**config.mk**
```make
export PLATFORM = ihp-sg13g2
export DESIGN_NAME = sonar_emulator
export DESIGN_NICKNAME = d
export VERILOG_FILES = /design/src/rtl/sonar_pkg.sv /design/src/rtl/sonar_inch_ticker.sv /design/src/rtl/sonar_emulator.sv
export SDC_FILE = /design/constraint.sdc
export NUM_CORES = 1
export LEC_CHECK = 0
export BUFFER_PORTS_ARGS = -buffer_cell sg13g2_buf_2
export CAP_MARGIN = 40
export CORE_ASPECT_RATIO = 0.8
export CORE_UTILIZATION = 58
export CTS_CLUSTER_DIAMETER = 80
export DETAILED_ROUTE_END_ITERATION = 12
export GPL_TIMING_DRIVEN = 0
export PLACE_DENSITY = 0.78
export SLEW_MARGIN = 20
export SYNTH_ARGS = -nofsm -noshare
export SYNTH_HDL_FRONTEND = slang
export SYNTH_SLANG_ARGS = --single-unit
```
**constraint.sdc**
```tcl
create_clock -name clk -period 1.73 [get_ports clk]
set_input_delay 0.346 -clock clk [delete_from_list [all_inputs] [get_ports clk]]
set_output_delay 0.346 -clock clk [all_outputs]
set_load 0.02 [all_outputs]
```
**src/rtl/sonar_pkg.sv**
```systemverilog
// Shared scale constants, state encoding and distance clamp for both ends of the sonar link.
// Latency: n/a (constants and a pure function only).
// Backpressure: n/a.
package sonar_pkg;

  localparam int DEF_CYCLES_PER_INCH   = 14_700;
  localparam int DEF_TRIG_MIN_CYCLES   = 2_000;
  localparam int DEF_ECHO_DELAY_CYCLES = 25_000;
  localparam int DEF_HOLDOFF_CYCLES    = 1_000_000;
  localparam int DEF_MIN_IN            = 6;
  localparam int DEF_MAX_IN            = 254;
  localparam int DEF_REFRESH_CYCLES    = 4_900_000;

  localparam int DIST_W = 9;

  typedef enum logic [2:0] {
    ST_IDLE    = 3'd0,
    ST_ARMED   = 3'd1,
    ST_DELAY   = 3'd2,
    ST_PULSE   = 3'd3,
    ST_HOLDOFF = 3'd4
  } sonar_state_e;

  // Limit a requested range to what the emulated sensor can report.
  function automatic logic [DIST_W-1:0] clamp_dist(input logic [DIST_W-1:0] d,
                                                   input int lo, input int hi);
    int v;
    v = {{(32-DIST_W){1'b0}}, d};
    if (v < lo) v = lo;
    else if (v > hi) v = hi;
    return v[DIST_W-1:0];
  endfunction

endpackage

```
**src/rtl/sonar_inch_ticker.sv**
```systemverilog
// Prescaler 0..CYCLES_PER_INCH-1; tick is high on the last count of each inch.
// Latency: tick is combinational from the count; clear takes effect next cycle.
// Backpressure: none; counts only while en is high.
module sonar_inch_ticker import sonar_pkg::*; #(
  parameter int CYCLES_PER_INCH = DEF_CYCLES_PER_INCH
) (
  input  logic clk,
  input  logic rst,
  input  logic clr,
  input  logic en,
  output logic tick
);

  localparam int CNT_W = (CYCLES_PER_INCH > 1) ? $clog2(CYCLES_PER_INCH) : 1;
  localparam logic [CNT_W-1:0] CNT_LAST = CNT_W'(CYCLES_PER_INCH - 1);

  logic [CNT_W-1:0] cnt_q, cnt_d;

  assign tick = en && (cnt_q == CNT_LAST);

  // Next count: clear wins, otherwise advance and wrap while enabled.
  always_comb begin
    cnt_d = cnt_q;
    if (clr) cnt_d = '0;
    else if (en) cnt_d = tick ? '0 : cnt_q + CNT_W'(1);
  end

  // Count register.
  always_ff @(posedge clk) begin
    if (rst) cnt_q <= '0;
    else     cnt_q <= cnt_d;
  end

endmodule

```
**src/rtl/sonar_emulator.sv**
```systemverilog
// Ultrasonic rangefinder emulator: qualified trigger -> echo delay -> PWM of dist*CPI clocks.
// Latency: trigger pin fall to PWM rise = 3 + ECHO_DELAY_CYCLES clocks; free-run via SONAR_EMU_FREERUN_EN.
// Backpressure: none; triggers arriving while busy are dropped.
module sonar_emulator import sonar_pkg::*; #(
  parameter int CYCLES_PER_INCH   = DEF_CYCLES_PER_INCH,
  parameter int TRIG_MIN_CYCLES   = DEF_TRIG_MIN_CYCLES,
  parameter int ECHO_DELAY_CYCLES = DEF_ECHO_DELAY_CYCLES,
  parameter int HOLDOFF_CYCLES    = DEF_HOLDOFF_CYCLES,
  parameter int MIN_IN            = DEF_MIN_IN,
  parameter int MAX_IN            = DEF_MAX_IN,
  parameter int REFRESH_CYCLES    = DEF_REFRESH_CYCLES
) (
  input  logic              clk,
  input  logic              rst,
  input  logic              sonar_trigger,
  input  logic [DIST_W-1:0] distance_set,
  output logic              sonar_pwm,
  output logic              busy,
  output logic              pulse_done
);

  localparam int HI_W    = $clog2(TRIG_MIN_CYCLES + 1);
  localparam int TMR_MAX = (ECHO_DELAY_CYCLES > HOLDOFF_CYCLES) ? ECHO_DELAY_CYCLES : HOLDOFF_CYCLES;
  localparam int TMR_W   = $clog2(TMR_MAX + 1);

  localparam logic [HI_W-1:0]  HI_MIN    = HI_W'(TRIG_MIN_CYCLES);
  localparam logic [TMR_W-1:0] ECHO_LAST = TMR_W'(ECHO_DELAY_CYCLES - 1);
  localparam logic [TMR_W-1:0] HOLD_LAST = TMR_W'(HOLDOFF_CYCLES - 1);

  sonar_state_e      state_q, state_d;
  logic              sync1_q, sync1_d;
  logic              trig_s_q, trig_s_d;
  logic              trig_d1_q, trig_d1_d;
  logic [HI_W-1:0]   hi_cnt_q, hi_cnt_d;
  logic [TMR_W-1:0]  tmr_q, tmr_d;
  logic [DIST_W-1:0] inch_q, inch_d;
  logic [DIST_W-1:0] dist_q, dist_d;
  logic              pwm_q, pwm_d;
  logic              busy_q, busy_d;
  logic              done_q, done_d;
  logic              trig_rise, trig_fall;
  logic              inch_tick;
  logic              start_auto;
  logic              arm_rd;

  assign trig_rise = trig_s_q & ~trig_d1_q;
  assign trig_fall = ~trig_s_q & trig_d1_q;

`ifdef SONAR_EMU_FREERUN_EN
  // per_cnt measures time since the trigger went high or since the last PWM rise,
  // so a held trigger paces readings at REFRESH_CYCLES rise-to-rise.
  localparam int PER_W = $clog2(REFRESH_CYCLES + 1);
  localparam logic [PER_W-1:0] PER_MAX = PER_W'(REFRESH_CYCLES);
  localparam logic [PER_W-1:0] AUTO_AT = PER_W'(REFRESH_CYCLES - ECHO_DELAY_CYCLES - 1);

  logic [PER_W-1:0] per_cnt_q, per_cnt_d;

  assign start_auto = ((state_q == ST_IDLE) || (state_q == ST_ARMED)) && trig_s_q &&
                      (per_cnt_q >= AUTO_AT);
`else
  // The refresh period only matters to the free-run build.
  logic unused_refresh;
  assign unused_refresh = (REFRESH_CYCLES != 0);
  assign start_auto     = 1'b0;
`endif

  sonar_inch_ticker #(
    .CYCLES_PER_INCH(CYCLES_PER_INCH)
  ) u_ticker (
    .clk  (clk),
    .rst  (rst),
    .clr  (state_q != ST_PULSE),
    .en   (state_q == ST_PULSE),
    .tick (inch_tick)
  );

  // Next-state logic for trigger qualification, echo delay, pulse timing and hold-off.
  always_comb begin
    state_d   = state_q;
    hi_cnt_d  = hi_cnt_q;
    tmr_d     = tmr_q;
    inch_d    = inch_q;
    dist_d    = dist_q;
    pwm_d     = pwm_q;
    busy_d    = busy_q;
    done_d    = 1'b0;
    arm_rd    = 1'b0;
    sync1_d   = sonar_trigger;
    trig_s_d  = sync1_q;
    trig_d1_d = trig_s_q;
`ifdef SONAR_EMU_FREERUN_EN
    if (!trig_s_q)                per_cnt_d = '0;
    else if (per_cnt_q != PER_MAX) per_cnt_d = per_cnt_q + PER_W'(1);
    else                          per_cnt_d = per_cnt_q;
`endif
    case (state_q)
      ST_IDLE: begin
        hi_cnt_d = '0;
        if (start_auto) begin
          arm_rd = 1'b1;
        end else if (trig_rise) begin
          state_d  = ST_ARMED;
          hi_cnt_d = HI_W'(1);
        end
      end
      ST_ARMED: begin
        if (start_auto) begin
          arm_rd = 1'b1;
        end else if (trig_s_q) begin
          if (hi_cnt_q != HI_MIN) hi_cnt_d = hi_cnt_q + HI_W'(1);
        end else if (trig_fall && (hi_cnt_q >= HI_MIN)) begin
          arm_rd = 1'b1;
        end else begin
          state_d = ST_IDLE;
        end
      end
      ST_DELAY: begin
        if (tmr_q == ECHO_LAST) begin
          state_d = ST_PULSE;
          pwm_d   = 1'b1;
          inch_d  = '0;
          tmr_d   = '0;
`ifdef SONAR_EMU_FREERUN_EN
          per_cnt_d = '0;
`endif
        end else begin
          tmr_d = tmr_q + TMR_W'(1);
        end
      end
      ST_PULSE: begin
        if (inch_tick) begin
          if (inch_q == dist_q - DIST_W'(1)) begin
            state_d = ST_HOLDOFF;
            pwm_d   = 1'b0;
            done_d  = 1'b1;
            tmr_d   = '0;
          end else begin
            inch_d = inch_q + DIST_W'(1);
          end
        end
      end
      ST_HOLDOFF: begin
        if (tmr_q == HOLD_LAST) begin
          state_d = ST_IDLE;
          busy_d  = 1'b0;
          tmr_d   = '0;
        end else begin
          tmr_d = tmr_q + TMR_W'(1);
        end
      end
      default: begin
        state_d = ST_IDLE;
        pwm_d   = 1'b0;
        busy_d  = 1'b0;
      end
    endcase
    // Starting a reading samples the requested range exactly once.
    if (arm_rd) begin
      state_d  = ST_DELAY;
      dist_d   = clamp_dist(distance_set, MIN_IN, MAX_IN);
      tmr_d    = '0;
      busy_d   = 1'b1;
      hi_cnt_d = '0;
    end
  end

  // State, synchroniser and registered-output flops; reset kills any pulse in flight.
  always_ff @(posedge clk) begin
    if (rst) begin
      state_q   <= ST_IDLE;
      sync1_q   <= 1'b0;
      trig_s_q  <= 1'b0;
      trig_d1_q <= 1'b0;
      hi_cnt_q  <= '0;
      tmr_q     <= '0;
      inch_q    <= '0;
      dist_q    <= '0;
      pwm_q     <= 1'b0;
      busy_q    <= 1'b0;
      done_q    <= 1'b0;
`ifdef SONAR_EMU_FREERUN_EN
      per_cnt_q <= '0;
`endif
    end else begin
      state_q   <= state_d;
      sync1_q   <= sync1_d;
      trig_s_q  <= trig_s_d;
      trig_d1_q <= trig_d1_d;
      hi_cnt_q  <= hi_cnt_d;
      tmr_q     <= tmr_d;
      inch_q    <= inch_d;
      dist_q    <= dist_d;
      pwm_q     <= pwm_d;
      busy_q    <= busy_d;
      done_q    <= done_d;
`ifdef SONAR_EMU_FREERUN_EN
      per_cnt_q <= per_cnt_d;
`endif
    end
  end

  assign sonar_pwm  = pwm_q;
  assign busy       = busy_q;
  assign pulse_done = done_q;

endmodule

```
==> results.cfg <==
[status]
outcome = finished with violations
violations = fanout limit

[yosys]
synthCells = 503
synthDistinctLibCells = 38
synth_flop_cell = dfrbpq_1
synth_seq_area_share_pct = 44.4
syn_area_um2 = 7830
synth.avg_cell_area_um2 = 15.6
ys_warn_count = 1
ys_seq_elements = 71

[sta]
timing.fmax_ghz = 0.605
relSlewSlack_pct = 86.5
clock_skew_ns = 0.00322
final-hold-violation-count = 0
fin_ws_ns = 0.0784
finalCritPeriodShare_pct = 95.5
finalSetupViolCount = 0
slew_viol_final = 0
drv_fanout = 1
fin_tns_setup_ns = 0
period_needed_ns = 1.65
worst_pin_slew_ns = 0.338

[die]
fp.dieH_um = 139
core-area_um2 = 13200
start_util_pct = 59.2
io_pins = 15
dieArea_um2 = 22900
tap_cells = 0
placementRows = 27
dieWidth_um = 165

[worst_setup_path]
cp.required_ns = 1.94
reg2reg_slack_ns = 0.08
critPathTopFamily = simple AND/OR/NAND/NOR gates
cpMostUsedCell = buf_8
reg2reg_to = tmr_q[15]
r2r_start = dist_q[2]
cp.depth = 12
path_class = flip-flop to flip-flop
cp_slowest_cell = or3_2
crit_buf_inv = 5
crit_arrival_ns = 1.87
cp-end-kind = flip-flop
reg2reg_depth = 12
cp_slowest_stage_delay_ns = 0.21
crit_fanout = 8
start_kind = flip-flop
crit_chain = or3_2 -> or2_1 -> a221oi_1 -> nor3_2 -> buf_8 -> buf_8 -> a21o_1 -> buf_8 -> buf_8 -> buf_8 -> nor2_1 -> mux2_1

[power_and_ir_drop]
p_clk_share_pct = 33.0
switching_share_pct = 15.4
p_comb_share_pct = 3.9
p_int_mw = 2.99
pwr-share-seq_pct = 63.1
totalPowerFinal_mw = 3.54
ir_worst_vdd_v = 0.00451
power.leakage_nw = 288
switching_power_mw = 0.545
cellPowerDensity_nw_per_um2 = 379

[grt]
grt_max_degree = 17
grt_pass1_vias = 3815
gr-usage-all-layers_pct = 8.45
antenna_found_initial = 0
grt_pass1_wl_um = 22600
grt_overflow = 0

[worst_hold_path]
min-delay-start = sonar_trigger
whs_endpoint = sync1_q
hold_path_depth = 2
hold_path.class = input pin to flip-flop

[finish]
final_nets = 650
diodes = 0
final_layout_size_suffix_gt1_share_pct = 15.5
area_growth_pct = 19.3
postLayoutCellArea_um2 = 9340

[flow_run]
maxCapViolations = 0

[clock_tree]
insertion_delay_ns = 0.33
cts_made_buffers = 17
root_buffer = buf_4
cts_tree = built
htreeDepth = 4
cts-hold-fix-buffers = 0
clockBufferDepth = 2
cts.sinks = 71
path_clk_slew_ns = 0.03

[placed_design]
hpwl_um = 10000
dpl_cell_area_um2 = 8570
portBuffers = 13
dp_slack_ns = -0.411
gp_congestion = 0.500

[routing]
ant_nets = 0
drt_drc_violations_left = 0
routed_wl_um = 13500
viasPerCell = 5.91
vias = 3809
first_iter_violations = 210
avgRoutedWirePerCell_um = 20.9
dr.pass1.iters = 4
metal4_length_um = 520
wl_metal2_um = 7100
dr_wl_metal3_um = 5860
==> cell families after synthesis <==
logic type	after synthesis	synth area share (%)
xor+xnor	29	5.37
mux	10	2.32
compound gates	73	9.38
flops	71	44.4
other cells	1	0.0927
buf+inv	61	6.86
simple gates	258	31.6
==> through the flow <==
stage | std cells | hold WS (ns) | utilization, %
3_3_place_gp | 586 | 0.258 | 64.0
6_report | 645 | 0.163 | 70.6
3_5_place_dp | 601 | 0.255 | 64.8
2_1_floorplan | 573 | 0.246 | -
4_1_cts | 635 | 0.147 | 69.2
5_1_grt | 645 | 0.129 | 70.6
==> layer usage <==
metal	track usage, %	share of wire, %	up-vias
Metal5	0	0.089	-
Metal1	-	-	2004
Metal2	21.1	53	1700
Metal4	0	3.9	2
Metal3	13.4	43	103
==> how the worst max path moves through the flow <==
stage | from | endpoint | slack, ns
after global placement | dist_q[0] | tmr_q[15] | 0.06
after CTS | dist_q[1] | tmr_q[4] | 0.006
after global routing | dist_q[2] | tmr_q[10] | -0.002
after detailed placement | state_q[1] | tmr_q[12] | -0.41
final | dist_q[2] | tmr_q[15] | 0.08
after floorplan | dist_q[1] | tmr_q[15] | 0.24
==> power by group through the flow <==
stage          combinational (mW)  clock, mW  sequential [mW]
6_report                    0.138       1.17             2.23
5_1_grt                     0.154       1.27             2.23
4_1_cts                     0.132       1.20             2.23
3_5_place_dp                0.127          0             2.26
2_1_floorplan              0.0893          0             2.26
3_3_place_gp                0.115          0             2.26
==> what timing repair did <==
item / 4_1_cts / 5_1_grt
setup buffers: 9 / 11
endpoints found under the setup margin: 33 / 26
pin swaps: 6 / 11
resized for setup: 21 / 19
==> state kept, by name, summed over array words and instances (netlist names) <==
register	count
trig_d1_q	1
pulse_done	1
state_q	3
trig_d1_d	1
tmr_q	20
u_ticker.cnt_q	14
busy	1
dist_q	8
sonar_pwm	1
hi_cnt_q	11
inch_q	9
sync1_q	1
==> synthesized netlist by cell type, types with 5 or more instances <==
cell type,number,area share (%)
nor3_1,34,3.9
nand2_1,19,1.8
dfrbpq_1,71,44
a21oi_1,33,3.8
nand4_1,20,2.8
nor4_2,7,1.9
or3_1,7,1.1
buf_1,12,1.1
mux2_1,10,2.3
nor2b_1,14,1.6
nand3_1,20,2.3
nor2_1,68,6.3
buf_8,5,1.5
xnor2_1,15,2.8
buf_2,10,1.2
xor2_1,14,2.6
buf_4,6,1.1
a221oi_1,6,1.1
nand2b_1,12,1.4
o21ai_1,24,2.8
nor4_1,8,1.1
inv_1,27,1.9
and2_1,12,1.4
or2_1,11,1.3
or4_1,8,1.5
==> cell usage in the layout, fill, tap and decap left out <==
| cell | Yosys | routed |
|---|---|---|
| a221oi_1 | 6 | 6 |
| inv_1 | 27 | 36 |
| or2_1 | 11 | 11 |
| buf_1 | 12 | 34 |
| nand2b_1 | 12 | 12 |
| and3_1 | 4 | 4 |
| and2_2 | 1 | 1 |
| a22oi_1 | 2 | 2 |
| mux2_1 | 10 | 10 |
| xnor2_1 | 15 | 15 |
| buf_8 | 5 | 26 |
| o21ai_1 | 24 | 24 |
| nor4_2 | 7 | 11 |
| xor2_1 | 14 | 14 |
| and4_1 | 3 | 3 |
| dfrbpq_2 | 0 | 6 |
| nand4_1 | 20 | 20 |
| buf_4 | 6 | 10 |
| tiehi | 1 | 71 |
| nor2b_1 | 14 | 14 |
| nor2_2 | 1 | 5 |
| nor2_1 | 68 | 64 |
| inv_2 | 1 | 1 |
| or4_1 | 8 | 8 |
| nand2_2 | 1 | 2 |
| nor4_1 | 8 | 4 |
| nand3_1 | 20 | 20 |
| buf_2 | 10 | 26 |
| nor3_1 | 34 | 31 |
| a21oi_2 | 4 | 4 |
| nand3b_1 | 3 | 3 |
| or3_1 | 7 | 7 |
| a21o_1 | 4 | 4 |
| and2_1 | 12 | 12 |
| dfrbpq_1 | 71 | 65 |
| nor3_2 | 4 | 7 |
| or3_2 | 1 | 1 |
| a21oi_1 | 33 | 33 |
| nand2_1 | 19 | 18 |
==> area by class of cell <==
class / instances / area, µm²
Clock inverter: 9 / 49.0
Multi-Input combinational cell: 370 / 3890
Inverter: 28 / 154
Fill cell: 632 / 3880
Timing Repair Buffer: 48 / 475
Tie cell: 71 / 515
Sequential cell: 71 / 3490
Buffer: 31 / 374
Clock buffer: 17 / 392
(Power assumes the default switching activity.)
